$ cat src/rtl/cronometro_ctrl_if.sv
// Button pulses into the stopwatch core and the BCD time/status toward the display stage.
interface cronometro_ctrl_if;
    logic       ApertaStart;
    logic       ApertaZera;
    logic [3:0] CentU;
    logic [3:0] CentD;
    logic [3:0] SegU;
    logic [3:0] SegD;
    logic [3:0] MinU;
    logic [3:0] MinD;
    logic       Rodando;
    logic       Estouro;

    modport master (
        output ApertaStart, ApertaZera,
        input  CentU, CentD, SegU, SegD, MinU, MinD, Rodando, Estouro
    );

    modport slave (
        input  ApertaStart, ApertaZera,
        output CentU, CentD, SegU, SegD, MinU, MinD, Rodando, Estouro
    );
endinterface

$ cat src/rtl/cronometro_ctrl.sv
// Stopwatch core: start/pause/clear FSM, centisecond prescaler and MM:SS.CC BCD counter.
module cronometro_ctrl #(
    parameter int unsigned DIV = 500000
) (
    input  logic               CLK,
    input  logic               RST,
    cronometro_ctrl_if.slave   bus
);
    localparam int unsigned PW    = 20;
    localparam int unsigned ND    = 6;
    localparam logic [PW-1:0] PMAX = PW'(DIV - 1);
    // Per-digit maximum, index 0 = CentU ... index 5 = MinD
    localparam logic [ND-1:0][3:0] DMAX = 24'h595999;

    typedef enum logic [2:0] {
        ZERADO  = 3'b001,
        RODANDO = 3'b010,
        PAUSADO = 3'b100
    } state_e;

    state_e                state_q, state_d;
    logic [PW-1:0]         presc_q, presc_d;
    logic [ND-1:0][3:0]    dig_q, dig_d, dig_inc;
    logic                  rodando_q, rodando_d;
    logic                  estouro_q, estouro_d;
    logic                  start_ev, zera_ev, tick, wrap;

    assign start_ev = ~bus.ApertaStart;
    assign zera_ev  = ~bus.ApertaZera;
    assign tick     = (state_q == RODANDO) && (presc_q == PMAX);

    // Ripple-carry BCD increment; carry out of MinD marks the 59:59.99 wrap
    always_comb begin : inc_chain
        logic carry;
        dig_inc = dig_q;
        carry   = tick;
        for (int i = 0; i < ND; i++) begin
            if (carry) begin
                if (dig_q[i] >= DMAX[i]) begin
                    dig_inc[i] = 4'd0;
                end else begin
                    dig_inc[i] = dig_q[i] + 4'd1;
                    carry      = 1'b0;
                end
            end
        end
        wrap = carry;
    end

    always_comb begin
        state_d   = state_q;
        presc_d   = presc_q;
        dig_d     = dig_q;
        estouro_d = 1'b0;
        case (state_q)
            ZERADO: begin
                if (start_ev) state_d = RODANDO;
            end
            RODANDO: begin
                if (tick) begin
                    presc_d   = '0;
                    dig_d     = dig_inc;
                    estouro_d = wrap;
                end else begin
                    presc_d = presc_q + PW'(1);
                end
                if (start_ev) state_d = PAUSADO;
            end
            PAUSADO: begin
                // Clear has priority over resume when both buttons land together
                if (zera_ev) begin
                    state_d = ZERADO;
                    presc_d = '0;
                    dig_d   = '0;
                end else if (start_ev) begin
                    state_d = RODANDO;
                end
            end
            default: begin
                state_d = ZERADO;
                presc_d = '0;
                dig_d   = '0;
            end
        endcase
        rodando_d = (state_d == RODANDO);
    end

    always_ff @(posedge CLK or posedge RST) begin
        if (RST) begin
            state_q   <= ZERADO;
            presc_q   <= '0;
            dig_q     <= '0;
            rodando_q <= 1'b0;
            estouro_q <= 1'b0;
        end else begin
            state_q   <= state_d;
            presc_q   <= presc_d;
            dig_q     <= dig_d;
            rodando_q <= rodando_d;
            estouro_q <= estouro_d;
        end
    end

    assign bus.CentU   = dig_q[0];
    assign bus.CentD   = dig_q[1];
    assign bus.SegU    = dig_q[2];
    assign bus.SegD    = dig_q[3];
    assign bus.MinU    = dig_q[4];
    assign bus.MinD    = dig_q[5];
    assign bus.Rodando = rodando_q;
    assign bus.Estouro = estouro_q;
endmodule
$ cat src/flat_wrapper.sv
// flat-port wrapper written by rule: the top's interface ports become plain ports
module cronometro_ctrl_flat 
#(
    parameter int unsigned DIV = 500000
)
  (CLK, RST, bus_ApertaStart, bus_ApertaZera, bus_CentU, bus_CentD, bus_SegU, bus_SegD, bus_MinU, bus_MinD, bus_Rodando, bus_Estouro);
  cronometro_ctrl_if bus_i ();
  input  logic CLK;
  input  logic RST;
  input wire logic [$bits(bus_i.ApertaStart)-1:0] bus_ApertaStart;
  input wire logic [$bits(bus_i.ApertaZera)-1:0] bus_ApertaZera;
  output wire logic [$bits(bus_i.CentU)-1:0] bus_CentU;
  output wire logic [$bits(bus_i.CentD)-1:0] bus_CentD;
  output wire logic [$bits(bus_i.SegU)-1:0] bus_SegU;
  output wire logic [$bits(bus_i.SegD)-1:0] bus_SegD;
  output wire logic [$bits(bus_i.MinU)-1:0] bus_MinU;
  output wire logic [$bits(bus_i.MinD)-1:0] bus_MinD;
  output wire logic [$bits(bus_i.Rodando)-1:0] bus_Rodando;
  output wire logic [$bits(bus_i.Estouro)-1:0] bus_Estouro;
  assign bus_i.ApertaStart = bus_ApertaStart;
  assign bus_i.ApertaZera = bus_ApertaZera;
  assign bus_CentU = bus_i.CentU;
  assign bus_CentD = bus_i.CentD;
  assign bus_SegU = bus_i.SegU;
  assign bus_SegD = bus_i.SegD;
  assign bus_MinU = bus_i.MinU;
  assign bus_MinD = bus_i.MinD;
  assign bus_Rodando = bus_i.Rodando;
  assign bus_Estouro = bus_i.Estouro;
  cronometro_ctrl #(.DIV(DIV)) u_core (.CLK(CLK), .RST(RST), .bus(bus_i));
endmodule
$ cat config.mk
export PLATFORM = ihp-sg13g2
export DESIGN_NAME = cronometro_ctrl_flat
export DESIGN_NICKNAME = d
export VERILOG_FILES = /design/src/rtl/cronometro_ctrl_if.sv /design/src/rtl/cronometro_ctrl.sv /design/src/flat_wrapper.sv
export SDC_FILE = /design/constraint.sdc
export NUM_CORES = 1
export LEC_CHECK = 0
export ABC_AREA = 1
export BUFFER_PORTS_ARGS = -buffer_cell sg13g2_buf_2
export CORE_UTILIZATION = 46
export DETAILED_ROUTE_END_ITERATION = 8
export PLACE_DENSITY = 0.67
export SYNTH_ARGS = -nofsm -noshare
export SYNTH_HDL_FRONTEND = slang
export SYNTH_SLANG_ARGS = --single-unit
$ cat constraint.sdc
create_clock -name CLK -period 1.22 [get_ports CLK]
set_input_delay 0.122 -clock CLK [delete_from_list [all_inputs] [get_ports CLK]]
set_output_delay 0.122 -clock CLK [all_outputs]
set_load 0.03 [all_outputs]
$ cat ihp-sg13g2_excerpts/config.mk
# Excerpt of ihp-sg13g2/config.mk
# A value set with ?= is a default, which the design's own settings replace.
export DONT_USE_CELLS += \
sg13g2_lgcp_1 \
sg13g2_sighold \
sg13g2_slgcp_1 \
sg13g2_dfrbp_2
export CORE_MARGIN ?= 17.5
export PLACE_DENSITY ?= 0.65
export MIN_ROUTING_LAYER    ?= Metal2
export MAX_ROUTING_LAYER    ?= Metal5
$ cat ihp-sg13g2_excerpts/tech.lef
# Excerpt of ihp-sg13g2/lef/sg13g2_tech.lef
LAYER Metal1
  TYPE ROUTING ;
  DIRECTION HORIZONTAL ;
  PITCH 0.42 ;
  WIDTH 0.16 ;
END Metal1
LAYER Metal2
  TYPE ROUTING ;
  DIRECTION VERTICAL ;
  PITCH 0.48 ;
  WIDTH 0.20 ;
END Metal2
LAYER Metal3
  TYPE ROUTING ;
  DIRECTION HORIZONTAL ;
  PITCH 0.42 ;
  WIDTH 0.20 ;
END Metal3
LAYER Metal4
  TYPE ROUTING ;
  DIRECTION VERTICAL ;
  PITCH 0.48 ;
  WIDTH 0.20 ;
END Metal4
LAYER Metal5
  TYPE ROUTING ;
  DIRECTION HORIZONTAL ;
  PITCH 0.42 ;
  WIDTH 0.20 ;
END Metal5
# Excerpt of ihp-sg13g2/lef/sg13g2_stdcell.lef
SITE CoreSite
  CLASS CORE ;
  SIZE 0.48 BY 3.78 ;
END CoreSite
$ cat ihp-sg13g2_excerpts/setRC.tcl
# Excerpt of ihp-sg13g2/setRC.tcl
# Resistance in kohm and capacitance in pF, per um of wire. Final timing uses extracted values instead.
set_layer_rc -layer Metal2 -resistance 2.53519E-03 -capacitance 1.69121E-04
set_layer_rc -layer Metal3 -resistance 1.54329E-03 -capacitance 1.82832E-04
set_layer_rc -layer Metal4 -resistance 6.31424E-04 -capacitance 1.66454E-04
set_layer_rc -layer Metal5 -resistance 6.84051E-04 -capacitance 8.57431E-05
set_wire_rc -signal -resistance 2.07259E-03 -capacitance 1.73072E-04
set_wire_rc -clock -resistance 2.48603E-03 -capacitance 1.44812E-04
$ cat ihp-sg13g2_excerpts/cells.lib
/* Parts of the Liberty data used for synthesis and timing (excerpt, values as in the source).
   Cells: for some kinds of gate, the type with the most total area after synthesis of run 1. Some
   cells of the worst setup path after layout of run 1 are included. Delay tables are given for some
   arcs of that path, cut to the rows and columns near its slews and loads. Further tables are
   examples, with their first few index points only. Other cells, attributes and tables are omitted.
   */
/* ihp-sg13g2/lib/sg13g2_stdcell_typ_1p20V_25C.lib */
library (sg13g2_stdcell_typ_1p20V_25C) {
  delay_model : table_lookup;
  capacitive_load_unit (1,pf);
  leakage_power_unit : "1pW";
  time_unit : "1ns";
  voltage_unit : "1V";
  input_threshold_pct_fall : 50;
  input_threshold_pct_rise : 50;
  nom_temperature : 25;
  nom_voltage : 1.2;
  output_threshold_pct_fall : 50;
  output_threshold_pct_rise : 50;
  slew_lower_threshold_pct_fall : 20;
  slew_lower_threshold_pct_rise : 20;
  slew_upper_threshold_pct_fall : 80;
  slew_upper_threshold_pct_rise : 80;
  operating_conditions (sg13g2_stdcell_typ_1p20V_25C) {
    process : 1;
    temperature : 25;
    voltage : 1.2;
  }
  lu_table_template (TIMING_DELAY_7x7ds1) {
    variable_1 : input_net_transition;
    variable_2 : total_output_net_capacitance;
  }
  power_lut_template (passive_POWER_7x1ds1) {
    variable_1 : input_transition_time;
  }
  cell (sg13g2_dfrbpq_1) {
    area : 48.9888;
    cell_leakage_power : 510.516;
    pin (Q) {
      direction : "output";
      function : "IQ";
      timing () {
        related_pin : "CLK";
        timing_sense : non_unate;
        timing_type : rising_edge;
        cell_fall (TIMING_DELAY_7x7ds1) {
          index_1 ("0.0186, 0.0966");
          index_2 ("0.001, 0.0234");
          values ( \
            "0.154285, 0.209118", \
            "0.191894, 0.246853" \
          );
        }
      }
    }
    pin (CLK) {
      direction : "input";
      capacitance : 0.00276968;
      internal_power () {
        rise_power (passive_POWER_7x1ds1) {
          index_1 ("0.0186, 0.0966");
          values ( \
            "0.0110468, 0.0106605" \
          );
        }
      }
    }
    pin (D) {
      direction : "input";
      capacitance : 0.00141962;
    }
    pin (RESET_B) {
      direction : "input";
      capacitance : 0.00508666;
    }
    ff (IQ,IQN) {
      clear : "RESET_B'";
      clocked_on : "CLK";
      next_state : "D";
    }
  }
  cell (sg13g2_inv_1) {
    area : 5.4432;
    pin (Y) {
      direction : "output";
      function : "!(A)";
      timing () {
        related_pin : "A";
        timing_sense : negative_unate;
        timing_type : combinational;
        cell_rise (TIMING_DELAY_7x7ds1) {
          index_1 ("0.0186, 0.0966, 0.174");
          index_2 ("0.001, 0.0234, 0.039");
          values ( \
            "0.0205647, 0.0848969, 0.128137", \
            "0.0398334, 0.127379, 0.172342", \
            "0.0494593, 0.16103, 0.211237" \
          );
        }
      }
    }
    pin (A) {
      direction : "input";
      capacitance : 0.00286745;
    }
  }
  cell (sg13g2_nand2_1) {
    area : 7.2576;
    cell_leakage_power : 81.2456;
    pin (Y) {
      direction : "output";
      function : "!(A*B)";
    }
    pin (A) {
      direction : "input";
      capacitance : 0.00288593;
    }
    pin (B) {
      direction : "input";
      capacitance : 0.00297812;
    }
  }
  cell (sg13g2_nand2_2) {
    area : 10.8864;
    pin (Y) {
      direction : "output";
      function : "!(A*B)";
      timing () {
        related_pin : "B";
        timing_sense : negative_unate;
        timing_type : combinational;
        cell_fall (TIMING_DELAY_7x7ds1) {
          index_1 ("0.0186, 0.0966");
          index_2 ("0.001, 0.0468, 0.078");
          values ( \
            "0.0335398, 0.133185, 0.199677", \
            "0.0573555, 0.170153, 0.237361" \
          );
        }
      }
    }
    pin (A) {
      direction : "input";
      capacitance : 0.00559162;
    }
    pin (B) {
      direction : "input";
      capacitance : 0.00571313;
    }
  }
  cell (sg13g2_nor2_1) {
    area : 7.2576;
    cell_leakage_power : 82.9235;
    pin (Y) {
      direction : "output";
      function : "!(A+B)";
    }
    pin (A) {
      direction : "input";
      capacitance : 0.00304068;
    }
    pin (B) {
      direction : "input";
      capacitance : 0.00291906;
    }
  }
  cell (sg13g2_nor2b_2) {
    area : 12.7008;
    pin (Y) {
      direction : "output";
      function : "!(A+!B_N)";
      timing () {
        related_pin : "A";
        timing_sense : negative_unate;
        timing_type : combinational;
        cell_rise (TIMING_DELAY_7x7ds1) {
          index_1 ("0.0186, 0.0966");
          index_2 ("0.001, 0.0468, 0.078");
          values ( \
            "0.0307219, 0.166918, 0.257092", \
            "0.0513053, 0.202243, 0.292557" \
          );
        }
      }
    }
    pin (A) {
      direction : "input";
      capacitance : 0.00567165;
    }
    pin (B_N) {
      direction : "input";
      capacitance : 0.00268047;
    }
  }
}
* Word-level counts from Yosys, hierarchy flattened
Index checks and enable logic that the tools add are counted.
** Storage, ports and cells
- Output and inout bits :: 26
- Input bits :: 4
- Register bits after elaboration :: 49
- Word-level logic and storage cells :: 79
** Operators by class
- Reductions and logical operators :: 8
- Muxes and demuxes :: 35
- $add $sub $neg :: 7
- Equal/unequal tests :: 12
- Bitwise gates (word level) :: 1
- $lt $le $gt $ge :: 6
** Operators by type and width (count)
- $pmux 24 s3 :: 1
- $pmux 20 s3 :: 1
- $mux 24 :: 2
- $mux 4 :: 11
- $mux 20 :: 2
- $add 4x1->4 const B :: 6
- $add 20x1->20 const B :: 1
- $eq 20x19->1 const B :: 1
- $reduce_and 4->1 :: 5
- $ge 4x4->1 const B :: 4
- $mux 1 :: 14
- $ne 2x2->1 const B :: 6
- $mux 3 :: 3
- $pmux 3 s3 :: 1
- $ge 4x3->1 const B :: 2
- $eq 3x2->1 const B :: 2
- $eq 3x1->1 const B :: 1
- $eq 3x3->1 const B :: 1
- $reduce_and 3->1 :: 1
- $ne 2x1->1 const B :: 1
- $reduce_and 2->1 :: 1
- $logic_and 1x1->1 :: 1
- $not 1->1 :: 1

* Logic depth before layout (Yosys ltp)
Gate-level depths: netlist of run 1.
- Depth in word-level cells :: 10
- Depth in mapped cells :: 13
- Gate-level depth less buffers :: 12

* Least setup slack after synthesis of run 1
Ideal clock, no wire load.
- Path type :: reg-to-reg
- Start :: reg, netlist name u_core.bus.Rodando
- End :: reg u_core.dig_q, in the netlist u_core.bus.MinD[0]
- Path buffers :: 1
- Cell stages (with the launch flop) :: 13
- Setup time :: 0.120 ns
- Data required time :: 1.100 ns
- Arrival :: 1.229 ns
- Clock period less this slack :: 1.350 ns
- Setup slack :: -0.130 ns
- Path through :: dfrbpq_1 > inv_1 > nor2_2 > nand2_2 > nor2_2 > nand2_2 > nand2_2 > nand3_1 > buf_4 > nor2_2 > nand3_1 > nand2_1 > nand2_1
** RTL lines
- end signal, assigned :: line cronometro_ctrl.sv:98 : dig_q <= dig_d;
- end, declared :: line cronometro_ctrl.sv:23 : logic [ND-1:0][3:0] dig_q, dig_d, dig_inc;

* Worst setup path in the final report of run 1
- Start :: reg u_core.presc_q[7]
- End :: reg u_core.dig_q, in the netlist u_core.bus.MinD[1]
** On the way
- Longest elaborated chain between the ends :: 9
- Elaborated cells between the ends (all ways) :: 10
- Classes of those cells :: eq/ne: 3; mux: 5; reduce/logical: 2
** Ends and longest elaborated chain
- start, declared :: line cronometro_ctrl.sv:22 : logic [PW-1:0] presc_q, presc_d;
- start signal, assigned :: line cronometro_ctrl.sv:97 : presc_q <= presc_d;
- $eq 20x19->1 * :: line cronometro_ctrl.sv:30 : assign tick = (state_q == RODANDO) && (presc_q == PMAX);
- $logic_and 1x1->1 * :: line cronometro_ctrl.sv:30
- $mux 1 (5 in series) :: line cronometro_ctrl.sv:38 : if (carry) begin
- $ne 2x2->1 (no line)
- $reduce_and 4->1 (no line) *
Every way passes the cells marked *; elsewhere a longest branch is shown, timed or not.
A chain may end at the register's enable or synchronous reset.

* Cells and area after synthesis of run 1, for the excerpt's cell types
** Instances and area
- dfrbpq_1 :: count 46, area 2253.5 um^2
- nand2_1 :: count 47, area 341.1 um^2
- nor2_1 :: count 41, area 297.6 um^2
- inv_1 :: count 46, area 250.4 um^2
- nand2_2 :: count 7, area 76.2 um^2
- nor2b_2 :: count 1, area 12.7 um^2
- other types (22) :: count 111, area 1090.5 um^2
- all cells :: count 299, area 4321.9 um^2

* Worst setup path after layout of run 1, arc by arc
With extracted wires. A load is pins plus wire; the timer also models wire resistance, so a delay can differ from the table's value at that load.
** Start of the path
- Path type :: reg-to-reg
- Clock arrival at the launching flip-flop :: 0.2320 ns
** Arcs
- dfrbpq_1 :: arc CLK to Q, edge in and out rise to fall, wire delay to the input 0.0000 ns, input transition 0.0455 ns, fanout 2, load 0.0069 pF, arc delay 0.1818 ns, arrival at the output 0.4138 ns
- inv_1 :: arc A to Y, edge in and out fall to rise, wire delay to the input 0.0001 ns, input transition 0.0305 ns, fanout 2, load 0.0096 pF, arc delay 0.0496 ns, arrival at the output 0.4634 ns
- nand2_2 :: arc A to Y, edge in and out rise to fall, wire delay to the input 0.0001 ns, input transition 0.0474 ns, fanout 2, load 0.0098 pF, arc delay 0.0561 ns, arrival at the output 0.5196 ns
- nor2_2 :: arc B to Y, edge in and out fall to rise, wire delay to the input 0.0001 ns, input transition 0.0444 ns, fanout 1, load 0.0069 pF, arc delay 0.0568 ns, arrival at the output 0.5766 ns
- nand2_2 :: arc A to Y, edge in and out rise to fall, wire delay to the input 0.0000 ns, input transition 0.0490 ns, fanout 1, load 0.0062 pF, arc delay 0.0484 ns, arrival at the output 0.6250 ns
- nor2b_2 :: arc A to Y, edge in and out fall to rise, wire delay to the input 0.0000 ns, input transition 0.0357 ns, fanout 1, load 0.0110 pF, arc delay 0.0656 ns, arrival at the output 0.6906 ns
- nand2_2 :: arc B to Y, edge in and out rise to fall, wire delay to the input 0.0002 ns, input transition 0.0632 ns, fanout 1, load 0.0088 pF, arc delay 0.0654 ns, arrival at the output 0.7562 ns
- nand2_2 :: arc A to Y, edge in and out fall to rise, wire delay to the input 0.0001 ns, input transition 0.0442 ns, fanout 2, load 0.0102 pF, arc delay 0.0415 ns, arrival at the output 0.7978 ns
- nand3_1 :: arc A to Y, edge in and out rise to fall, wire delay to the input 0.0002 ns, input transition 0.0388 ns, fanout 3, load 0.0130 pF, arc delay 0.1249 ns, arrival at the output 0.9228 ns
- nor2_2 :: arc A to Y, edge in and out fall to rise, wire delay to the input 0.0002 ns, input transition 0.1276 ns, fanout 5, load 0.0243 pF, arc delay 0.1490 ns, arrival at the output 1.0720 ns
- nand3_1 :: arc A to Y, edge in and out rise to fall, wire delay to the input 0.0001 ns, input transition 0.1206 ns, fanout 3, load 0.0130 pF, arc delay 0.1569 ns, arrival at the output 1.2290 ns
- nand2_1 :: arc A to Y, edge in and out fall to rise, wire delay to the input 0.0001 ns, input transition 0.1382 ns, fanout 1, load 0.0035 pF, arc delay 0.0602 ns, arrival at the output 1.2893 ns
- nand2_1 :: arc B to Y, edge in and out rise to fall, wire delay to the input 0.0000 ns, input transition 0.0466 ns, fanout 1, load 0.0037 pF, arc delay 0.0556 ns, arrival at the output 1.3449 ns
** At the end point
- Arrival :: 1.3450 ns
- Data required time :: 1.3372 ns
- Setup slack :: -0.0077 ns

==> results of run 1 <==
-- routing by layer --
layer   track usage [%]  share of wire (%)  vias up
Metal3             9.82                 42       45
Metal5                0                  0        -
Metal4                0                2.7        0
Metal2             16.4                 55     1024
Metal1                -                  -     1237
-- final cells by class --
class | instances | area share (%)
Clock inverter | 2 | 0.198
Clock buffer | 9 | 2.37
Sequential cell | 46 | 41.4
Tie cell | 2 | 0.264
Multi-Input combinational cell | 201 | 34.0
Inverter | 48 | 5.18
Timing Repair Buffer | 109 | 16.6
-- registers in the layout, summed over array words and instances, names as in the netlist --
register	count
u_core.bus.Estouro	1
u_core.bus.SegU	4
u_core.bus.MinU	4
u_core.bus.Rodando	1
u_core.bus.CentU	4
u_core.state_q	2
u_core.bus.SegD	3
u_core.bus.MinD	3
u_core.presc_q	20
u_core.bus.CentD	4
-- what timing repair did --
action                                  CTS  global route
hold buffers                              0             0
endpoints found under the hold margin     0             0
gates resized for setup                  20            34
pin swaps                                10            18
endpoints found under the setup margin   12            31
setup buffers                             3            14
-- report_power, final --
group / internal, mW / switching (mW) / total [mW]
Clock: 0.276 / 0.331 / 0.607
Sequential: 2.32 / 0.0962 / 2.42
Combinational: 0.573 / 0.952 / 1.52
-- worst paths after layout --
check	from	endpoint	slack, ns	cells past startpoint
worst min-delay path	bus_ApertaStart	u_core.state_q[0]	0.07	2
worst max register to register	u_core.presc_q[7]	u_core.bus.MinD[1]	-0.008	12
min in group asynchronous	RST	u_core.bus.SegU[1]	0.27	2
max in group asynchronous	RST	u_core.bus.MinU[3]	0.65	3
worst max-delay path	u_core.presc_q[7]	u_core.bus.MinD[1]	-0.008	12
worst min register to register	u_core.bus.SegU[2]	u_core.bus.SegU[2]	0.31	2
-- cells in the final DEF (no fill, tap or decap), types with 12 or more instances in the layout --
cell      instances
nand2_2          19
inv_1            41
nor2_1           36
a21oi_1          23
nand3_1          13
o21ai_1          12
dfrbpq_1         32
nor3_1           18
buf_1            68
dfrbpq_2         14
buf_2            37
nand2_1          35
-- metrics by stage --
stage	TNS [ns]	std cells
floorplan	-0.325	300
global placement	-0.0529	390
detailed placement	-0.252	390
CTS	-0.0890	404
global route	-1.78	417
finish	-0.0129	417
-- logic make-up after synthesis --
kind of cell    count (synthesis)  synth area share [%]
xor+xnor                        3                  1.01
buf+inv                        51                  6.88
simple gates                  159                  31.3
flops                          46                  52.1
other cells                     1                 0.168
compound gates                 38                  8.06
mux                             1                 0.420
==> reports/metrics.csv, run 1 <==
metric,value,unit
status,"finished, violations left",
failing checks,setup timing,
crit-path cells,inv_1 -> nand2_2 -> nor2_2 -> nand2_2 -> nor2b_2 -> nand2_2 -> nand2_2 -> nand3_1 -> nor2_2 -> nand3_1 -> nand2_1 -> nand2_1,
peak supply drop,7410,µV
Core ar.,0.00912,mm²
"count leader, synth",nand2_1,
Routed WL,7810,µm
grt total ovfl,0,
fin worst setup slack,-0.00774,ns
"Area growth, synth to finish",27.3,%
final hold slack,0.0667,ns
wire length on Metal4,213,µm
Top delay family on crit path,simple AND/OR/NAND/NOR gates,
"top cells by area, synth","dfrbpq_1 52%, nand2_1 7.9%, nor2_1 6.9%",
Final Core Density,60.4,%
Via-to-Cell Ratio,5.53,
Metal3 WL post-DR,3280,µm
crit path kind,reg -> reg,
CP bufs+invs,1,
register area,0.00228,mm²
leakage,247,nW
"Seq/Total Area, Yosys",52.1,%
Most common cell on crit path,nand2_2,
top post-synthesis cells by count,"47 x nand2_1, 46 x dfrbpq_1, 46 x inv_1",
"Distinct cells, synth",28,
hpwl dp,5840,µm
Tot Pwr,4.55,mW
total CTS buffers,9,
diode count,0,
Crit Path Max Fanout,5,
Initial Util,47.4,%
DRC,0,
min cycle time layout,1.23,ns
Worst Path Arrival,1.34,ns
relative slew slack,90.7,%
Synth Cell Area,0.00432,mm²
Critical Path RT,1.34,ns
final hold vios,0,
root buffer cell,buf_4,
Multi-input gate area,0.00187,mm²
share of cells above drive strength 1,26.9,%
Clock Latency Late Sink,0.23,ns
Power Density,827,mW/mm²
first-pass GRT wire length,12700,µm
Worst Setup Start Kind,register,
H-Tree Depth,3,
pre-CTS WS,-0.0536,ns
DIE AREA,0.0174,mm²
Max stage delay on crit path,0.18,ns
"FF+latch count, synth",46,
n_taps,0,
vias in the first global route,2248,
Yosys top cell by area,dfrbpq_1,
unrepaired setup endpoints after global routing,true,
f_max,0.815,GHz
placed inst area,0.00507,mm²
CTS tree,done,
clock skew,0.00548,ns
Die Wd,132,µm
cell count after synthesis,299,
pins over their fanout limit,0,
Metal2 Wirelength,4320,µm
initial antenna violation count,0,
nets,421,
first drt pass iteration count,4,
final max-slew violation count,0,
Initial DRC Count,135,
final setup fails,3,
syn avg cell area,14.5,µm²
I/O pin cnt,30,
row count,25,
top cell type's share of synthesized area,52.1,%
worst-case clock buffer depth,2,
Max Cap Viol,0,
fillcell total,513,
Vias,2306,
"Slowest-stage cell, CP",dfrbpq_1,
synth warn,1,
Hold Crit Class,in -> reg,
post-route ant nets,0,
design area,0.00550,mm²
gr usage total,6.34,%
die height,132,µm
top_reg_cell synth,dfrbpq_1,
Tcrit/Tclk final,101,%
Worst-path clk slew,0.05,ns
Placer Congestion,0.484,
wire per inst,18.7,µm
Port Buf Inserts,27,
pin count of the biggest net entering global routing,9,
crit path capture type,register,
Worst Max-Slew Pin Slew,0.232,ns
clk sink count,46,
No activity file was read; power rests on OpenSTA's default activity.
==> run 2, diff against run 1 <==
--- a/config.mk
+++ b/config.mk
@@ -9,7 +9,7 @@
 export BUFFER_PORTS_ARGS = -buffer_cell sg13g2_buf_2
 export CORE_UTILIZATION = 46
 export DETAILED_ROUTE_END_ITERATION = 8
-export PLACE_DENSITY = 0.67
+export PLACE_DENSITY = 0.7
 export SYNTH_ARGS = -nofsm -noshare
 export SYNTH_HDL_FRONTEND = slang
 export SYNTH_SLANG_ARGS = --single-unit
==> reports/metrics.csv, run 2 (synthesized netlist as in run 1, its figures left out) <==
metric,value,unit,change
crit-path cells,nand2_2 -> nor2_2 -> nand2_2 -> nor2b_2 -> nand2_2 -> nand2_2 -> nand3_1 -> buf_2 -> nor3_2 -> nand3_1 -> nand2_1,,
failing checks,setup timing,,
register area,0.00227,mm²,-0.56%
leakage,253,nW,+2.2%
Worst path depth,11,,-1
"Area growth, synth to finish",25.4,%,
CP bufs+invs,1,,unchanged
Tcrit/Tclk final,102,%,+1.0 points
n_taps,0,,unchanged
share of cells above drive strength 1,22.7,%,-4.1 points
Via-to-Cell Ratio,5.55,,+0.41%
die height,132,µm,unchanged
Worst-path clk slew,0.04,ns,about the same
fin worst setup slack,-0.0200,ns,-0.0123 ns
Metal3 WL post-DR,3300,µm,+0.73%
final max-slew violation count,0,,unchanged
min cycle time layout,1.24,ns,+0.0123 ns
"commonest non-fill, non-tap cell in the layout",buf_1,,
Max stage delay on crit path,0.20,ns,+0.02 ns
nets,422,,+0.24%
Placer Congestion,0.515,,+6.4%
Final Core Density,59.4,%,-0.92 points
vias in the first global route,2232,,-0.71%
wire per inst,18.9,µm,+0.83%
grt total ovfl,0,,unchanged
clock skew,0.00512,ns,-0.000356 ns
wire length on Metal4,277,µm,+30%
pins over their fanout limit,0,,unchanged
Clock Latency Late Sink,0.23,ns,about the same
pre-CTS WS,-0.0339,ns,+0.0198 ns
root buffer cell,buf_4,,
first drt pass iteration count,5,,+1
Reg with most FFs,u_core.presc_q,,
Core ar.,0.00912,mm²,unchanged
crit path kind,reg -> reg,,
worst-case clock buffer depth,2,,unchanged
R2R cell count,11,,-1
Tot Pwr,4.55,mW,about the same
DIE AREA,0.0174,mm²,unchanged
critical register-to-register path endpoint,u_core.bus.MinD[1],,
Routed WL,7900,µm,+1.1%
Power Density,839,mW/mm²,+1.5%
final hold slack,0.0773,ns,+0.0106 ns
final setup fails,6,,+3
total CTS buffers,9,,unchanged
H-Tree Depth,3,,unchanged
Hold Crit Class,in -> reg,,
diode count,0,,unchanged
status,"finished, violations left",,
unrepaired setup endpoints after global routing,true,,
DRC,0,,unchanged
Worst Setup Start Kind,register,,
Setup TNS,-0.0576,ns,-0.0447 ns
Initial DRC Count,117,,-13%
Worst Max-Slew Pin Slew,0.235,ns,+0.00314 ns
gr usage total,6.62,%,+0.28 points
I/O pin cnt,30,,unchanged
first-pass GRT wire length,13100,µm,+3.3%
Largest register FFs,20,,unchanged
Crit Path Max Fanout,6,,+1
crit path capture type,register,,
relative slew slack,90.6,%,-0.13 points
Max Cap Viol,0,,unchanged
Setup crit start,u_core.presc_q[3],,
Worst Path Arrival,1.35,ns,about the same
CTS tree,done,,
row count,25,,unchanged
Most common cell on crit path,nand2_2,,
Top delay family on crit path,simple AND/OR/NAND/NOR gates,,
Port Buf Inserts,27,,unchanged
clk sink count,46,,unchanged
most frequent cells in the layout,"70 x buf_1, 42 x inv_1, 41 x nand2_1",,
Multi-input gate area,0.00184,mm²,-1.7%
Die Wd,132,µm,unchanged
"setup slack, reg-to-reg",-0.02,ns,about the same
hpwl dp,6000,µm,+2.8%
Metal2 Wirelength,4290,µm,-0.69%
Initial Util,47.4,%,unchanged
post-route ant nets,0,,unchanged
R2R Path Start,u_core.presc_q[3],,
fillcell total,508,,-0.97%
Critical Path RT,1.33,ns,about the same
"Slowest-stage cell, CP",dfrbpq_2,,
pin count of the biggest net entering global routing,9,,unchanged
CP Capture Point,u_core.bus.MinD[1],,
final hold vios,0,,unchanged
f_max,0.806,GHz,-0.99%
initial antenna violation count,0,,unchanged
peak supply drop,10400,µV,+40%
Vias,2321,,+0.65%
-- run 2: cell count changes in the layout (fill, tap and decap cells not counted), sizes merged --
cell,before,now
buf,118,119
-- run 2: area by class of cell --
class / instances / share of cell area, %
clock buffer: 9 / 2.41
multi-input combinational: 201 / 33.9
inverter: 48 / 5.22
sequential: 46 / 41.8
tie: 2 / 0.268
clock inverter: 2 / 0.201
timing repair buffer: 110 / 16.2
-- run 2: metal layers --
layer | track usage (%) | share of wire, %
Metal2 | 17.6 | 54
Metal4 | 0.0542 | 3.5
Metal3 | 9.80 | 42
Metal5 | 0 | 0.33
-- run 2: timing repair --
action / CTS / global route
endpoints found under the setup margin: 16 / 33
resized for setup: 18 / 19
endpoints found under the hold margin: 0 / 0
setup buffers: 10 / 7
pin swaps: 14 / 14
hold buffers: 0 / 0
-- run 2: how the worst min path moves through the flow --
stage                                   from  depth (start not counted)                  to  slack, ns
after floorplan              bus_ApertaStart                          1   u_core.state_q[0]       0.20
after global routing         bus_ApertaStart                          2   u_core.state_q[0]       0.06
after detailed placement  u_core.bus.SegU[2]                          2  u_core.bus.SegU[2]       0.29
after global placement    u_core.bus.SegU[2]                          2  u_core.bus.SegU[2]       0.29
final                        bus_ApertaStart                          2   u_core.state_q[0]       0.08
after CTS                    bus_ApertaStart                          2   u_core.state_q[0]       0.07
-- run 2: report_power, final --
| group | internal (mW) | total, mW | switching, mW |
|---|---|---|---|
| clock network | 0.276 | 0.604 | 0.328 |
| registers | 2.32 | 2.41 | 0.0945 |
| logic | 0.579 | 1.53 | 0.954 |
| total | 3.17 | 4.55 | 1.38 |
-- run 2: through the flow --
stage / instances / area (µm²)
global placement: 391 / 5040
global route: 418 / 5420
finish: 418 / 5420
CTS: 412 / 5320
floorplan: 300 / 4330
detailed placement: 391 / 5040
==> run 3, diff against run 2 <==
--- a/config.mk
+++ b/config.mk
@@ -9,7 +9,7 @@
 export BUFFER_PORTS_ARGS = -buffer_cell sg13g2_buf_2
 export CORE_UTILIZATION = 46
 export DETAILED_ROUTE_END_ITERATION = 8
-export PLACE_DENSITY = 0.7
+export PLACE_DENSITY_LB_ADDON = 0.12
 export SYNTH_ARGS = -nofsm -noshare
 export SYNTH_HDL_FRONTEND = slang
 export SYNTH_SLANG_ARGS = --single-unit
==> reports/metrics.csv, run 3 (synthesized netlist as in run 1, its figures left out) <==
metric,value,unit,change
status,"finished, violations left",,
failing checks,setup timing,,
worst-case clock buffer depth,2,,unchanged
Most common cell on crit path,nand2_2,,
Crit Path Max Fanout,6,,unchanged
Initial Util,47.4,%,unchanged
min cycle time layout,1.27,ns,+0.0250 ns
hold depth,2,,unchanged
Seq pwr share,52.9,%,about the same
Routed WL,8030,µm,+1.7%
Internal,3.17,mW,about the same
share of cells above drive strength 1,25.7,%,+2.9 points
Vias,2214,,-4.6%
clock power share,13.4,%,about the same
wire per inst,19.3,µm,+1.9%
Worst Path Arrival,1.39,ns,+0.04 ns
final setup fails,9,,+3
Die Wd,132,µm,unchanged
unrepaired setup endpoints after global routing,true,,
Power Density,832,mW/mm²,-0.93%
leakage,248,nW,-2.0%
Initial DRC Count,112,,-4.3%
Non-Filler Instances,417,,-0.24%
die height,132,µm,unchanged
Worst Setup Start Kind,register,,
CTS tree,done,,
"Slowest-stage cell, CP",dfrbpq_2,,
DRC,0,,unchanged
Net Sw Frac,30.5,%,+0.29 points
"commonest non-fill, non-tap cell in the layout",buf_1,,
n_taps,0,,unchanged
"Hold-fix buffers, CTS",0,,unchanged
R2R Path Start,u_core.state_q[2],,
nets,421,,-0.24%
Worst-path clk slew,0.05,ns,about the same
critical register-to-register path endpoint,u_core.bus.MinD[0],,
final max-slew violation count,0,,unchanged
root buffer cell,buf_4,,
pins over their fanout limit,0,,unchanged
grt total ovfl,0,,unchanged
placed inst area,0.00504,mm²,about the same
Via-to-Cell Ratio,5.31,,-4.4%
Port Buf Inserts,27,,unchanged
gr usage total,6.65,%,+0.023 points
row count,25,,unchanged
clk sink count,46,,unchanged
I/O pin cnt,30,,unchanged
Worst path depth,12,,+1
R2R cell count,12,,+1
f_max,0.790,GHz,-2.0%
Hold Crit Class,in -> reg,,
fin worst setup slack,-0.0450,ns,-0.0250 ns
cell count after placement,392,,+0.26%
pin count of the biggest net entering global routing,9,,unchanged
H-Tree Depth,3,,unchanged
first drt pass iteration count,4,,-1
Placer Congestion,0.477,,-7.4%
Max Cap Viol,0,,unchanged
Reg with most FFs,u_core.presc_q,,
clock skew,0.00523,ns,+0.000106 ns
relative slew slack,90.5,%,-0.095 points
vias in the first global route,2268,,+1.6%
"setup slack, reg-to-reg",-0.05,ns,-0.03 ns
crit-path cells,inv_4 -> nand2_2 -> nor2_2 -> nand2_2 -> nor2_2 -> nand2_2 -> nand2_2 -> nand3_1 -> nor2_2 -> nand3_1 -> nand2_1 -> nand2_1,,
final hold vios,0,,unchanged
crit path kind,reg -> reg,,
hpwl dp,6050,µm,+0.94%
"Area growth, synth to finish",27.1,%,
Hold Startpoint,bus_ApertaStart,,
Clock Latency Late Sink,0.23,ns,about the same
CP bufs+invs,1,,unchanged
final hold slack,0.0732,ns,-0.00413 ns
Critical Path RT,1.34,ns,about the same
Max stage delay on crit path,0.21,ns,about the same
Tcrit/Tclk final,104,%,+2.1 points
Core ar.,0.00912,mm²,unchanged
DIE AREA,0.0174,mm²,unchanged
diode count,0,,unchanged
post-route ant nets,0,,unchanged
pre-CTS WS,-0.101,ns,-0.0667 ns
crit path capture type,register,,
first-pass GRT wire length,13300,µm,+1.7%
Largest register FFs,20,,unchanged
most frequent cells in the layout,"68 x buf_1, 41 x inv_1, 38 x buf_2",,
Setup crit start,u_core.state_q[2],,
Worst Max-Slew Pin Slew,0.238,ns,+0.00239 ns
initial antenna violation count,0,,unchanged
Final Core Density,60.2,%,+0.80 points
worst hold endpoint,u_core.bus.Rodando,,
combinational share of power,33.6,%,about the same
design area,0.00549,mm²,+1.3%
peak supply drop,7260,µV,-30%
total CTS buffers,9,,unchanged
sw power,1.39,mW,+1.4%
Top delay family on crit path,simple AND/OR/NAND/NOR gates,,
-- run 3: cell count changes in the layout (fill, tap and decap cells not counted), sizes merged --
cell and change:
buf -1
-- run 3: power by group through the flow --
stage	clock, mW	sequential, mW	combinational [mW]
CTS	0.632	2.41	1.46
global route	0.696	2.43	1.72
detailed placement	0	2.44	1.38
finish	0.614	2.42	1.54
floorplan	0	2.56	0.734
global placement	0	2.43	1.36
-- run 3: area by class of cell --
| cell class | instances | area (µm²) |
|---|---|---|
| clock inverters | 2 | 10.9 |
| clock buffers | 9 | 131 |
| inverters | 48 | 285 |
| repair buffers | 109 | 900 |
| tie cells | 2 | 14.5 |
| multi-input cells | 201 | 1880 |
| fillers | 516 | 3630 |
| flip-flops and latches | 46 | 2270 |
-- run 3: how the worst max path moves through the flow --
stage / endpoint
after floorplan: u_core.bus.MinD[0]
after global placement: u_core.bus.MinD[1]
after detailed placement: u_core.bus.MinD[0]
after CTS: u_core.bus.MinD[0]
after global routing: u_core.bus.MinD[2]
final: u_core.bus.MinD[0]
-- run 3: per-stage QoR --
step                setup TNS, ns  power [mW]
finish                     -0.180        4.57
global route                -2.15        4.84
CTS                        -0.107        4.51
detailed placement         -0.801        3.81
global placement           -0.282        3.79
floorplan                  -0.325        3.30
-- run 3: timing repair --
action / 4_1_cts / 5_1_grt
gates cloned: 0 / 0
setup endpoints to repair: 23 / 42
endpoints found under the hold margin: 0 / 0
gates resized for setup: 23 / 32
pin swaps: 11 / 14
setup buffers: 9 / 8
-- run 3: routing by layer --
layer,vias up,wire [µm],GRT usage [%]
Metal2,945,4630,17.6
Metal3,32,3220,9.88
Metal1,1237,-,-
Metal5,-,0,0
Metal4,0,177,0.0813
